$ cat src/rtl/funct_encoder_if.sv
// Request/response bundle for the R-type funct encoder.
// The master drives requests and consumes words; the slave is the encoder.
interface funct_encoder_if #(
  parameter int DEPTH = 4
);
  localparam int LW = $clog2(DEPTH) + 1;

  logic          in_valid;
  logic          in_ready;
  logic [3:0]    alu_op;
  logic          is_unsigned;
  logic          is_jr;
  logic          is_syscall;
  logic [4:0]    rs;
  logic [4:0]    rt;
  logic [4:0]    rd;
  logic [4:0]    shamt;
  logic          flush;
  logic          out_valid;
  logic          out_ready;
  logic [31:0]   out_instr;
  logic          err;
  logic [7:0]    err_cnt;
  logic [LW-1:0] level;

  modport master (
    output in_valid, alu_op, is_unsigned,
    output is_jr, is_syscall,
    output rs, rt, rd, shamt,
    output flush, out_ready,
    input  in_ready, out_valid, out_instr,
    input  err, err_cnt, level
  );

  modport slave (
    input  in_valid, alu_op, is_unsigned,
    input  is_jr, is_syscall,
    input  rs, rt, rd, shamt,
    input  flush, out_ready,
    output in_ready, out_valid, out_instr,
    output err, err_cnt, level
  );
endinterface

$ cat src/rtl/funct_encoder.sv
// Turns ALU control codes back into MIPS R-type words
// and queues them in a small FIFO for the consumer.
module funct_encoder #(
  parameter int DEPTH = 4
) (
  input  logic           clk,
  input  logic           rst_n,
  funct_encoder_if.slave bus
);
  localparam int AW = (DEPTH > 1) ? $clog2(DEPTH) : 1;
  localparam int LW = $clog2(DEPTH) + 1;

  logic [31:0]   mem [DEPTH];
  logic [AW-1:0] wp;
  logic [AW-1:0] rp;
  logic [LW-1:0] lvl;
  logic          err_q;
  logic [7:0]    cnt;

  logic [5:0]  funct;
  logic        shift;
  logic        illegal;
  logic        bad;
  logic [31:0] word;
  logic        full;
  logic        acc;
  logic        push;
  logic        pop;

  always_comb begin
    funct   = 6'h00;
    shift   = 1'b0;
    illegal = 1'b0;
    unique case (bus.alu_op)
      4'b0000: begin funct = 6'h00; shift = 1'b1; end
      4'b0100: begin funct = 6'h02; shift = 1'b1; end
      4'b1000: begin funct = 6'h03; shift = 1'b1; end
      4'b1010: funct = bus.is_unsigned ? 6'h21 : 6'h20;
      4'b0110: funct = 6'h22;
      4'b1110: funct = 6'h24;
      4'b0001: funct = 6'h25;
      4'b0101: funct = 6'h27;
      4'b1101: funct = 6'h2A;
      4'b0011: funct = 6'h2B;
      default: illegal = 1'b1;
    endcase
  end

  // syscall outranks jr, which outranks the alu code
  always_comb begin
    word = 32'h0;
    if (bus.is_syscall)
      word = 32'h0000000C;
    else if (bus.is_jr)
      word = {6'b0, bus.rs, 15'b0, 6'h08};
    else if (shift)
      word = {11'b0, bus.rt, bus.rd,
              bus.shamt, funct};
    else
      word = {6'b0, bus.rs, bus.rt, bus.rd,
              5'b0, funct};
  end

  assign bad  = illegal && !bus.is_jr
                && !bus.is_syscall;
  assign full = (lvl == LW'(DEPTH));
  assign acc  = bus.in_valid && !full;
  assign push = acc && !bad && !bus.flush;
  assign pop  = (lvl != '0) && bus.out_ready
                && !bus.flush;

  always_ff @(posedge clk) begin
    if (push) mem[wp] <= word;
  end

  always_ff @(posedge clk or negedge rst_n) begin
    if (!rst_n) begin
      wp  <= '0;
      rp  <= '0;
      lvl <= '0;
    end else if (bus.flush) begin
      wp  <= '0;
      rp  <= '0;
      lvl <= '0;
    end else begin
      if (push) wp <= wp + 1'b1;
      if (pop)  rp <= rp + 1'b1;
      if (push && !pop)
        lvl <= lvl + 1'b1;
      else if (pop && !push)
        lvl <= lvl - 1'b1;
    end
  end

  always_ff @(posedge clk or negedge rst_n) begin
    if (!rst_n) begin
      err_q <= 1'b0;
      cnt   <= 8'h00;
    end else begin
      err_q <= acc && bad;
      if (acc && bad && cnt != 8'hFF)
        cnt <= cnt + 8'h01;
    end
  end

  assign bus.in_ready  = !full;
  assign bus.out_valid = (lvl != '0);
  assign bus.out_instr = mem[rp];
  assign bus.err       = err_q;
  assign bus.err_cnt   = cnt;
  assign bus.level     = lvl;
endmodule

$ cat src/flat_wrapper.sv
// flat-port wrapper written by rule: the top's interface ports become plain ports
module funct_encoder_flat 
#(
  parameter int DEPTH = 4
)
  (clk, rst_n, bus_in_valid, bus_alu_op, bus_is_unsigned, bus_is_jr, bus_is_syscall, bus_rs, bus_rt, bus_rd, bus_shamt, bus_flush, bus_out_ready, bus_in_ready, bus_out_valid, bus_out_instr, bus_err, bus_err_cnt, bus_level);
  funct_encoder_if #(.DEPTH(DEPTH)) bus_i ();
  input  logic clk;
  input  logic rst_n;
  input wire logic [$bits(bus_i.in_valid)-1:0] bus_in_valid;
  input wire logic [$bits(bus_i.alu_op)-1:0] bus_alu_op;
  input wire logic [$bits(bus_i.is_unsigned)-1:0] bus_is_unsigned;
  input wire logic [$bits(bus_i.is_jr)-1:0] bus_is_jr;
  input wire logic [$bits(bus_i.is_syscall)-1:0] bus_is_syscall;
  input wire logic [$bits(bus_i.rs)-1:0] bus_rs;
  input wire logic [$bits(bus_i.rt)-1:0] bus_rt;
  input wire logic [$bits(bus_i.rd)-1:0] bus_rd;
  input wire logic [$bits(bus_i.shamt)-1:0] bus_shamt;
  input wire logic [$bits(bus_i.flush)-1:0] bus_flush;
  input wire logic [$bits(bus_i.out_ready)-1:0] bus_out_ready;
  output wire logic [$bits(bus_i.in_ready)-1:0] bus_in_ready;
  output wire logic [$bits(bus_i.out_valid)-1:0] bus_out_valid;
  output wire logic [$bits(bus_i.out_instr)-1:0] bus_out_instr;
  output wire logic [$bits(bus_i.err)-1:0] bus_err;
  output wire logic [$bits(bus_i.err_cnt)-1:0] bus_err_cnt;
  output wire logic [$bits(bus_i.level)-1:0] bus_level;
  assign bus_i.in_valid = bus_in_valid;
  assign bus_i.alu_op = bus_alu_op;
  assign bus_i.is_unsigned = bus_is_unsigned;
  assign bus_i.is_jr = bus_is_jr;
  assign bus_i.is_syscall = bus_is_syscall;
  assign bus_i.rs = bus_rs;
  assign bus_i.rt = bus_rt;
  assign bus_i.rd = bus_rd;
  assign bus_i.shamt = bus_shamt;
  assign bus_i.flush = bus_flush;
  assign bus_i.out_ready = bus_out_ready;
  assign bus_in_ready = bus_i.in_ready;
  assign bus_out_valid = bus_i.out_valid;
  assign bus_out_instr = bus_i.out_instr;
  assign bus_err = bus_i.err;
  assign bus_err_cnt = bus_i.err_cnt;
  assign bus_level = bus_i.level;
  funct_encoder #(.DEPTH(DEPTH)) u_core (.clk(clk), .rst_n(rst_n), .bus(bus_i));
endmodule
$ cat config.mk
export PLATFORM = ihp-sg13g2
export DESIGN_NAME = funct_encoder_flat
export DESIGN_NICKNAME = d
export VERILOG_FILES = /design/src/rtl/funct_encoder_if.sv /design/src/rtl/funct_encoder.sv /design/src/flat_wrapper.sv
export SDC_FILE = /design/constraint.sdc
export NUM_CORES = 1
export LEC_CHECK = 0
export ABC_AREA = 1
export BUFFER_PORTS_ARGS = -buffer_cell sg13g2_buf_2
export CORE_MARGIN = 25
export CORE_UTILIZATION = 40
export CTS_CLUSTER_SIZE = 4
export DETAILED_ROUTE_END_ITERATION = 16
export PLACE_DENSITY = 0.58
export SETUP_SLACK_MARGIN = 0.02
export SLEW_MARGIN = 20
export SYNTH_ARGS = -nofsm -noshare
export SYNTH_HDL_FRONTEND = slang
export SYNTH_SLANG_ARGS = --single-unit
$ cat constraint.sdc
create_clock -name clk -period 3.4 [get_ports clk]
set_input_delay 0.34 -clock clk [delete_from_list [all_inputs] [get_ports clk]]
set_output_delay 0.34 -clock clk [all_outputs]
set_load 0.02 [all_outputs]
==> metrics.md, run 1 <==
| Metric | Value |
|---|---|
| Crit path kind | `reg2out` |
| P_leak | `about 860 nW` |
| Pins over their fanout limit | `1` |
| Routed WL | `about 21000 um` |
| Synth-to-layout area growth | `23.7%` |
| Sw Pwr | `between 1 and 1.5 mW` |
| Fin. max-slew vios | `0` |
| Clock share of power | `0.363` |
| Slew Limit Headroom | `0.795` |
| Final HPWL DP | `16100 um` |
| Sequential element share of the synthesized area | `0.530` |
| WL Metal4 | `~370 um` |
| Final Hold Viols | `0` |
| Routed wl Metal3 | `just over 9000 um` |
| Top FF cell, synth | `dfrbpq_1` |
| Initial antenna violation count | `0` |
| First-pass GRT wire length | `33300 um` |
| Worst-skew pair later-pin latency | `approximately 0.37 ns` |
| Area of the core | `25900 um2` |
| Slowest cell delay on critical path | `between 0.2 and 0.25 ns` |
| CTS Buffer Depth | `3` |
| Logic pwr share | `0.170` |
| Core Rows | `42` |
| Status | `complete, but fails checks` |
| Critical Path RT | `a little over 3 ns` |
| Iteration-0 DRC Markers | `~210` |
| Largest net degree at the start of global routing | `17` |
| Via/cell ratio | `between 5 and 6` |
| Cell Pwr Density | `about 400 nW/um2` |
| Cell Area, Synth | `10700 um2` |
| TritonRoute pass-1 iters | `4` |
| Yosys warns | `1` |
| Tap Cells | `0` |
| Int Power | `4.14 mW` |
| Clk pin slew, worst setup/hold paths | `roughly 0.02 ns` |
| Sw Ratio | `0.229` |
| Hold_ws | `~0.13 ns` |
| Starting density of the core | `0.414` |
| DIE HEIGHT | `~210 um` |
| Worst ir drop on vdd | `about 5400 uV` |
| Routed length per instance | `about 24 um` |
| Worst reg2reg path depth | `7` |
| Die X | `214 um` |
| H-Tree Depth | `5` |
| Final Instance Area | `~13000 um2` |
| Routed Antenna Nets | `0` |
| CTS Buf Count | `49` |
| Setup-failing EPs final | `0` |
| Via count | `~4600` |
| Register area | `around 5700 um2` |
| HP Class | `in2reg` |
| Grt total ovfl | `0` |
| Final setup TNS | `0 ns` |
| Synthesis-stage register bit count | `between 100 and 150` |
| # hold bufs at CTS | `0` |
| Violated checks | `fanout limit` |
| Number of global-route vias before repair | `4953` |
| GR Util All Layers | `0.0642` |
| Worst setup EP type | `primary output` |
| CP Launch Type | `register` |
| Distinct cells, synth | `31` |
| Fmax | `roughly 500 MHz` |
| Wire length on Metal2 | `roughly 11000 um` |
| Post-CTS sizing | `0` |
| Commonest cells after routing, fill and taps aside | `118 x nand2_1, 116 x dfrbpq_1, 100 x tiehi` |
| DIE AREA | `between 40000 and 50000 um2` |
| I/O pin total | `slightly below 80` |
| CP cell instances | `inv_1 -> buf_1 -> buf_1 -> buf_1 -> nand2_1 -> a22oi_1 -> buf_2` |
| Share of cells above drive strength 1 | `0.157` |
| Clock root buffer | `buf_8` |
| Remaining DRCs | `0` |
| Worst hold path depth | `2` |
| Tcrit/Tclk final | `0.590` |
| Setup Skew | `0.00858 ns` |
| Most common cell after layout, fill and taps aside | `nand2_1` |
| Maxcap violations | `0` |
| Cells after Synth | `roughly 630` |
| R2r setup slk | `about 1.5 ns` |
| Fin nets | `887` |
| PortBufs | `70` |
| Filler instances | `about 1500` |
| Critical Path Fanout Max | `8` |
| Clock sink total | `116` |
| Slowest stage cell, crit path | `dfrbpq_1` |
| CTS tree | `built` |
| Seq pwr share | `0.467` |
| Critical path arrival | `1.67 ns` |
| Worst-margin pin slew | `between 0.5 and 0.6 ns` |
| Cell mode on critical path | `buf_1` |
| Antenna cell count | `0` |
| Avg Inst Size Synth | `about 17 um2` |
| RSZ-0062 raised after global routing | `no` |
| Post-CTS setup buffers | `0` |
| Area of the multi-input gates | `around 3800 um2` |
| Fin crit period | `2.01 ns` |
| Post-DP Area | `between 10000 and 15000 um2` |
| Gp weighted congestion | `~0.5` |
## stage by stage
step / power, mW / util / std cells / setup WS, ns
2_1_floorplan: 3.13 / - / 734 / 1.98
3_3_place_gp: 3.42 / 0.451 / 804 / 1.28
3_5_place_dp: 3.45 / 0.451 / 804 / 1.18
4_1_cts: 5.41 / 0.512 / 865 / 1.34
5_1_grt: 5.63 / 0.512 / 865 / 1.19
6_report: 5.37 / 0.512 / 865 / 1.39
## synthesized netlist by cell type (2+ instances only)
cell type | count | share of area
nand4_1 | 2 | 0.0020
and2_1 | 2 | 0.0017
inv_1 | 76 | 0.039
o21ai_1 | 58 | 0.049
a22oi_1 | 25 | 0.025
a21oi_1 | 62 | 0.052
nand2_2 | 3 | 0.0030
dfrbpq_1 | 116 | 0.53
nand3_1 | 6 | 0.0051
buf_16 | 6 | 0.025
inv_2 | 2 | 0.0014
buf_1 | 24 | 0.016
mux2_1 | 50 | 0.085
buf_8 | 10 | 0.022
xnor2_1 | 3 | 0.0041
nor2_1 | 14 | 0.0095
buf_4 | 5 | 0.0068
nor2_2 | 6 | 0.0061
nor2b_1 | 21 | 0.018
nand2_1 | 118 | 0.080
nor3_1 | 10 | 0.0085
## power groups by stage
stage	Clock [mW]	Combinational, mW	Sequential (mW)
global route	2.06	1.03	2.54
CTS	1.97	0.929	2.51
floorplan	0	0.637	2.50
global placement	0	0.906	2.51
detailed placement	0	0.922	2.53
finish	1.95	0.912	2.51
## cell type report
class | count | share of cell area
clock buffers | 49 | 0.113
clock inverters | 12 | 0.00492
multi-input cells | 387 | 0.289
flip-flops and latches | 116 | 0.428
inverters | 79 | 0.0331
repair buffers | 115 | 0.0726
tie cells | 107 | 0.0585
## per-layer routing
metal / track usage / up-vias / share of wire
Metal3: 0.103 / 72 / 0.44
Metal1: - / 2494 / -
Metal2: 0.159 / 2070 / 0.54
Metal5: 0 / - / 0
Metal4: 0 / 0 / 0.017
## worst max-delay path: cells and delay by family, from the launching register on
kind	cells	cell delay (ns)
compound gates	1	0.11
simple gates	1	0.09
buf+inv	5	0.86
flops	1	0.24
## state kept, by name, indices dropped and copies added, names as in the netlist
name,count
u_core.mem,100
u_core.bus.err_cnt,8
u_core.bus.level,3
u_core.rp,2
u_core.wp,2
u_core.bus.err,1
## path summary, 6_finish.rpt
| kind | from | to |
|---|---|---|
| max | u_core.rp[0] | bus_out_instr[23] |
| min | bus_flush | u_core.rp[0] |
| max reg2reg | u_core.bus.level[0] | u_core.mem[1][21] |
| min reg2reg | u_core.bus.err_cnt[5] | u_core.bus.err_cnt[5] |
| max in group asynchronous | rst_n | u_core.wp[0] |
| min in group asynchronous | rst_n | u_core.bus.err_cnt[6] |
## logic make-up after synthesis
logic type | share of synthesized area
buf+inv | 0.111
xor+xnor | 0.00541
compound gates | 0.128
mux | 0.0846
flops | 0.530
other cells | 0.00135
simple gates | 0.139
(Power assumes the default switching activity.)
==> run 2, diff against run 1 <==
--- a/config.mk
+++ b/config.mk
@@ -11,7 +11,7 @@
 export CORE_UTILIZATION = 40
 export CTS_CLUSTER_SIZE = 4
 export DETAILED_ROUTE_END_ITERATION = 16
-export PLACE_DENSITY = 0.58
+export PLACE_DENSITY = 0.6
 export SETUP_SLACK_MARGIN = 0.02
 export SLEW_MARGIN = 20
 export SYNTH_ARGS = -nofsm -noshare
==> constraint.sdc (replaced) <==
create_clock -name clk -period 1.73 [get_ports clk]
set_input_delay 0.173 -clock clk [delete_from_list [all_inputs] [get_ports clk]]
set_output_delay 0.173 -clock clk [all_outputs]
set_load 0.02 [all_outputs]
==> metrics.md, run 2 (synthesis gave the netlist of run 1 again) <==
| Metric | Value |
|---|---|
| CTS Buf Count | `around 50` |
| Cell family with most CP delay | `buffers and inverters` |
| Setup Skew | `0.00675 ns` |
| Critical path arrival | `around 1.4 ns` |
| Clock sink total | `~120` |
| Most common cell after layout, fill and taps aside | `nand2_1` |
| CTS Buffer Depth | `3` |
| DIE AREA | `roughly 46000 um2` |
| H-Tree Depth | `5` |
| Slowest stage cell, crit path | `dfrbpq_1` |
| Fmax | `642 MHz` |
| Clock root buffer | `buf_8` |
| RSZ-0062 raised after global routing | `yes` |
| Violated checks | `fanout limit` |
| Register area | `~5700 um2` |
| Fin nets | `900` |
| Number of buffers and inverters on the critical path | `4` |
| Via count | `between 4000 and 5000` |
| DIE HEIGHT | `approximately 210 um` |
| Maxcap violations | `0` |
| Slowest cell delay on critical path | `0.24 ns` |
| Cell mode on critical path | `buf_2` |
| GR Util All Layers | `0.0637` |
| I/O pin total | `just under 80` |
| Fin crit period | `1.56 ns` |
| Synth-to-layout area growth | `26.6%` |
| Total Power | `approximately 11 mW` |
| Slew Limit Headroom | `0.865` |
| Critical Path RT | `between 1.5 and 2 ns` |
| Hold_ws | `roughly 0.09 ns` |
| Worst setup EP type | `primary output` |
| Cell Pwr Density | `between 700 and 800 nW/um2` |
| TritonRoute pass-1 iters | `4` |
| Critical Path Fanout Max | `8` |
| Setup-failing EPs final | `0` |
| Routed WL | `21200 um` |
| Final Hold Viols | `0` |
| Fin. max-slew vios | `0` |
| Worst ir drop on vdd | `~11000 uV` |
| Final HPWL DP | `16300 um` |
| Post-DP Area | `roughly 12000 um2` |
| Iteration-0 DRC Markers | `261` |
| Max reg flops | `100` |
| Final Instance Area | `about 14000 um2` |
| Routed Antenna Nets | `0` |
| Commonest cells after routing, fill and taps aside | `118 x nand2_1, 116 x dfrbpq_1, 100 x tiehi` |
| Remaining DRCs | `0` |
| Final setup TNS | `0 ns` |
| Core Rows | `between 40 and 50` |
| CP cell instances | `inv_1 -> buf_2 -> buf_1 -> nand2_1 -> a22oi_1 -> buf_2` |
| Tap Cells | `0` |
| Gp weighted congestion | `between 0.5 and 0.6` |
| Filler instances | `approximately 1500` |
| Antenna cell count | `0` |
| CTS tree | `built` |
| Clk pin slew, worst setup/hold paths | `roughly 0.020 ns` |
| Pins over their fanout limit | `1` |
| Grt total ovfl | `0` |
| Routed length per instance | `between 20 and 25 um` |
| Area of the core | `approximately 26000 um2` |
| P_leak | `approximately 860 nW` |
| Crit path kind | `reg2out` |
| Largest net degree at the start of global routing | `17` |
| Status | `complete, but fails checks` |
| Layout Utilization | `0.524` |
| First-pass GRT wire length | `32900 um` |
| Initial antenna violation count | `0` |
| Die X | `approximately 210 um` |
| Starting density of the core | `0.414` |
| Share of cells above drive strength 1 | `0.183` |
| Worst-margin pin slew | `between 0.3 and 0.4 ns` |
| Worst-skew pair later-pin latency | `between 0.3 and 0.4 ns` |
| Area of the multi-input gates | `~3800 um2` |
| Most flop-heavy register | `u_core.mem` |
| Via/cell ratio | `approximately 5.3` |
| CP Launch Type | `register` |
| Number of global-route vias before repair | `roughly 4900` |
| Tcrit/Tclk final | `0.900` |
| HP Class | `in2reg` |
| PortBufs | `70` |
## run 2: changes by cell type in the layout (fill, tap and decap cells not counted)
cell / before / now
and2_1: 2 / 1
and2_2: 0 / 1
buf_1: 44 / 32
buf_2: 71 / 82
buf_4: 0 / 3
buf_8: 33 / 42
dlygate4sd3_1: 0 / 2
nor3_1: 10 / 9
nor3_2: 1 / 2
## run 2: layout make-up
class                   count  area share
flip-flops and latches    116       0.419
inverters                  79      0.0323
repair buffers            128      0.0932
tie cells                 107      0.0572
clock inverters            12     0.00481
multi-input cells         387       0.283
clock buffers              49       0.111
## run 2: path summary, 6_finish.rpt
| path | from | endpoint | slack, ns | cells after the start |
|---|---|---|---|---|
| setup / recovery | u_core.rp[0] | bus_out_instr[14] | 0.17 | 6 |
| max in group asynchronous | rst_n | u_core.wp[0] | 1.05 | 3 |
| min in group asynchronous | rst_n | u_core.bus.err_cnt[1] | 0.36 | 2 |
| hold reg to reg | u_core.mem[0][11] | u_core.mem[0][11] | 0.30 | 2 |
| setup reg to reg | u_core.bus.level[1] | u_core.mem[0][9] | 0.22 | 10 |
| hold / removal | bus_rd[0] | u_core.mem[0][11] | 0.09 | 4 |
## run 2: power breakdown
| group | total (mW) | switching (mW) | internal [mW] |
|---|---|---|---|
| sequential | 4.93 | 0.268 | 4.66 |
| clock | 3.84 | 1.08 | 2.76 |
| combinational | 1.85 | 1.08 | 0.777 |
| total | 10.6 | 2.43 | 8.19 |
## run 2: tightest hold or removal path, stage by stage
cell and delay [ns]:
buf_2 0.06, nor2b_1 0.10, nand2_1 0.05, o21ai_1 0.04
## run 2: repair_timing
| item | in CTS | in global routing |
|---|---|---|
| pin swaps | 0 | 1 |
| setup buffers | 0 | 1 |
| hold buffers | 2 | 0 |
| gates resized for setup | 1 | 6 |
| hold endpoints to repair | 3 | 0 |
| endpoints found under the setup margin | 1 | 32 |
## run 2: metrics by stage
| step | setup slack [ns] | cells |
|---|---|---|
| 2_1_floorplan | 0.343 | 734 |
| 3_3_place_gp | 0.213 | 814 |
| 3_5_place_dp | 0.0678 | 814 |
| 4_1_cts | 0.0821 | 877 |
| 5_1_grt | 0.0147 | 878 |
| 6_report | 0.172 | 878 |
## run 2: layer usage
layer / wire, um / global-route usage
Metal4: 549 / 0.000964
Metal3: 9010 / 0.101
Metal5: 0 / 0
Metal2: 11700 / 0.159
==> run 3, diff against run 2 <==
--- a/config.mk
+++ b/config.mk
@@ -7,6 +7,7 @@
 export LEC_CHECK = 0
 export ABC_AREA = 1
 export BUFFER_PORTS_ARGS = -buffer_cell sg13g2_buf_2
+export CORE_ASPECT_RATIO = 1.5
 export CORE_MARGIN = 25
 export CORE_UTILIZATION = 40
 export CTS_CLUSTER_SIZE = 4
==> metrics.md, run 3 (synthesis gave the netlist of run 1 again) <==
| Metric | Value |
|---|---|
| Critical Path Fanout Max | `8` |
| Worst ir drop on vdd | `about 16000 uV` |
| H-Tree Depth | `5` |
| Setup-failing EPs final | `0` |
| CTS Buffer Depth | `3` |
| First-pass GRT wire length | `32300 um` |
| Most common cell after layout, fill and taps aside | `nand2_1` |
| Initial antenna violation count | `0` |
| Share of cells above drive strength 1 | `0.184` |
| Wire length on Metal2 | `between 10000 and 15000 um` |
| Worst-margin pin slew | `roughly 0.35 ns` |
| I/O pin total | `78` |
| Clock root buffer | `buf_8` |
| Routed wl Metal3 | `9100 um` |
| Remaining DRCs | `0` |
| Violated checks | `fanout limit` |
| Number of buffers and inverters on the critical path | `4` |
| Antenna cell count | `0` |
| Via/cell ratio | `between 5 and 6` |
| Slowest stage cell, crit path | `dfrbpq_1` |
| Final Instance Area | `around 14000 um2` |
| Tap Cells | `0` |
| Routed Antenna Nets | `0` |
| Clk pin slew, worst setup/hold paths | `0.02 ns` |
| RSZ-0062 raised after global routing | `yes` |
| Routed length per instance | `roughly 24 um` |
| Slew Limit Headroom | `0.862` |
| Grt total ovfl | `0` |
| R2r setup slk | `around 0.20 ns` |
| Gp weighted congestion | `about 0.53` |
| CP cell instances | `buf_1 -> buf_2 -> buf_2 -> a21oi_1 -> a22oi_1 -> buf_2` |
| Maxcap violations | `0` |
| Commonest cells after routing, fill and taps aside | `118 x nand2_1, 116 x dfrbpq_1, 100 x tiehi` |
| Routed WL | `21100 um` |
| Final HPWL DP | `15800 um` |
| CP Launch Type | `register` |
| Tcrit/Tclk final | `0.893` |
| Hold endpoint | `u_core.mem[0][15]` |
| Setup Skew | `between 0.02 and 0.025 ns` |
| Hold_ws | `between 0.08 and 0.09 ns` |
| Fin nets | `slightly above 900` |
| DIE AREA | `about 46000 um2` |
| Via count | `about 4800` |
| Die X | `about 180 um` |
| Cell mode on critical path | `buf_2` |
| Synth-to-layout area growth | `26.7%` |
| Hold path start | `bus_rd[4]` |
| Cell family with most CP delay | `buffers and inverters` |
| Worst-skew pair later-pin latency | `0.37 ns` |
| Iteration-0 DRC Markers | `257` |
| WL Metal4 | `434 um` |
| RR Endpoint | `u_core.mem[0][2]` |
| Fin. max-slew vios | `0` |
| Post-DP Area | `approximately 12000 um2` |
| Cells after DPL | `~810` |
| Critical Path RT | `1.56 ns` |
| Core Rows | `52` |
| Final Hold Viols | `0` |
| CTS tree | `built` |
| Final setup TNS | `0 ns` |
| PortBufs | `70` |
| Status | `complete, but fails checks` |
| Area of the core | `roughly 26000 um2` |
| Slowest cell delay on critical path | `~0.2 ns` |
| Fin crit period | `between 1.5 and 2 ns` |
| Crit path kind | `reg2out` |
| Starting density of the core | `0.410` |
| Critical path arrival | `around 1.4 ns` |
| Worst hold path depth | `4` |
| CTS Buf Count | `49` |
| Max reg flops | `100` |
| GR Util All Layers | `0.0622` |
| Largest net degree at the start of global routing | `17` |
| DIE HEIGHT | `251 um` |
| P_leak | `approximately 870 nW` |
| Final non-filler cell total | `slightly below 900` |
| Fmax | `between 600 and 700 MHz` |
| Worst setup EP type | `primary output` |
| Worst reg2reg path depth | `10` |
| Pins over their fanout limit | `1` |
| Most flop-heavy register | `u_core.mem` |
| Cell Pwr Density | `783 nW/um2` |
| Number of global-route vias before repair | `4829` |
| R2r startpoint | `u_core.bus.level[0]` |
| TritonRoute pass-1 iters | `4` |
| Clock sink total | `roughly 120` |
| HP Class | `in2reg` |
==> run 3: cell count changes in the layout (fill, tap and decap cells not counted), sizes merged <==
cell  previous run  this run
buf            175       184
==> run 3: what timing repair did <==
item / in CTS / in global routing
hold buffers: 2 / 0
setup buffers: 0 / 11
gates resized for setup: 0 / 14
setup endpoints to repair: 0 / 37
hold endpoints to repair: 2 / 0
==> run 3: area by class of cell <==
class	instances	area [um2]
Multi-Input combinational cell	387	3840
Clock buffer	49	1500
Fill cell	1503	12500
Clock inverter	12	65.3
Tie cell	107	777
Sequential cell	116	5680
Timing Repair Buffer	137	1280
Inverter	79	441
==> run 3: metrics by stage <==
stage                     power, mW  setup WS [ns]   util
final                          10.6          0.185  0.520
after global routing           11.1         0.0120  0.520
after CTS                      10.7         0.0544  0.516
after detailed placement       6.79          0.110  0.455
after global placement         6.74          0.170  0.455
after floorplan                6.16          0.343      -
==> run 3: worst max path at each step <==
stage                        start                end  slack, ns  cells past startpoint
6_report              u_core.rp[0]  bus_out_instr[10]       0.19                      6
5_1_grt               u_core.rp[0]  bus_out_instr[10]       0.01                      6
4_1_cts               u_core.rp[0]  bus_out_instr[10]       0.05                      6
3_5_place_dp         bus_alu_op[1]  u_core.mem[0][13]       0.11                     10
3_3_place_gp         bus_alu_op[1]  u_core.mem[0][14]       0.17                     10
2_1_floorplan  u_core.bus.level[0]  u_core.mem[1][11]       0.34                      9
==> run 3: layer usage <==
metal,share of wire,GRT usage
Metal4,0.021,0.000490
Metal2,0.55,0.160
Metal3,0.43,0.0952
Metal5,0,0
==> run 3: power by group <==
group	internal (mW)	switching, mW
clock network	2.76	1.10
registers	4.66	0.274
logic	0.774	1.08
total	8.19	2.45
==> run 3: tightest hold or removal path, cell delays in order <==
cell,delay [ns]
buf_2,0.06
nor2b_1,0.10
nand2_1,0.05
o21ai_1,0.04
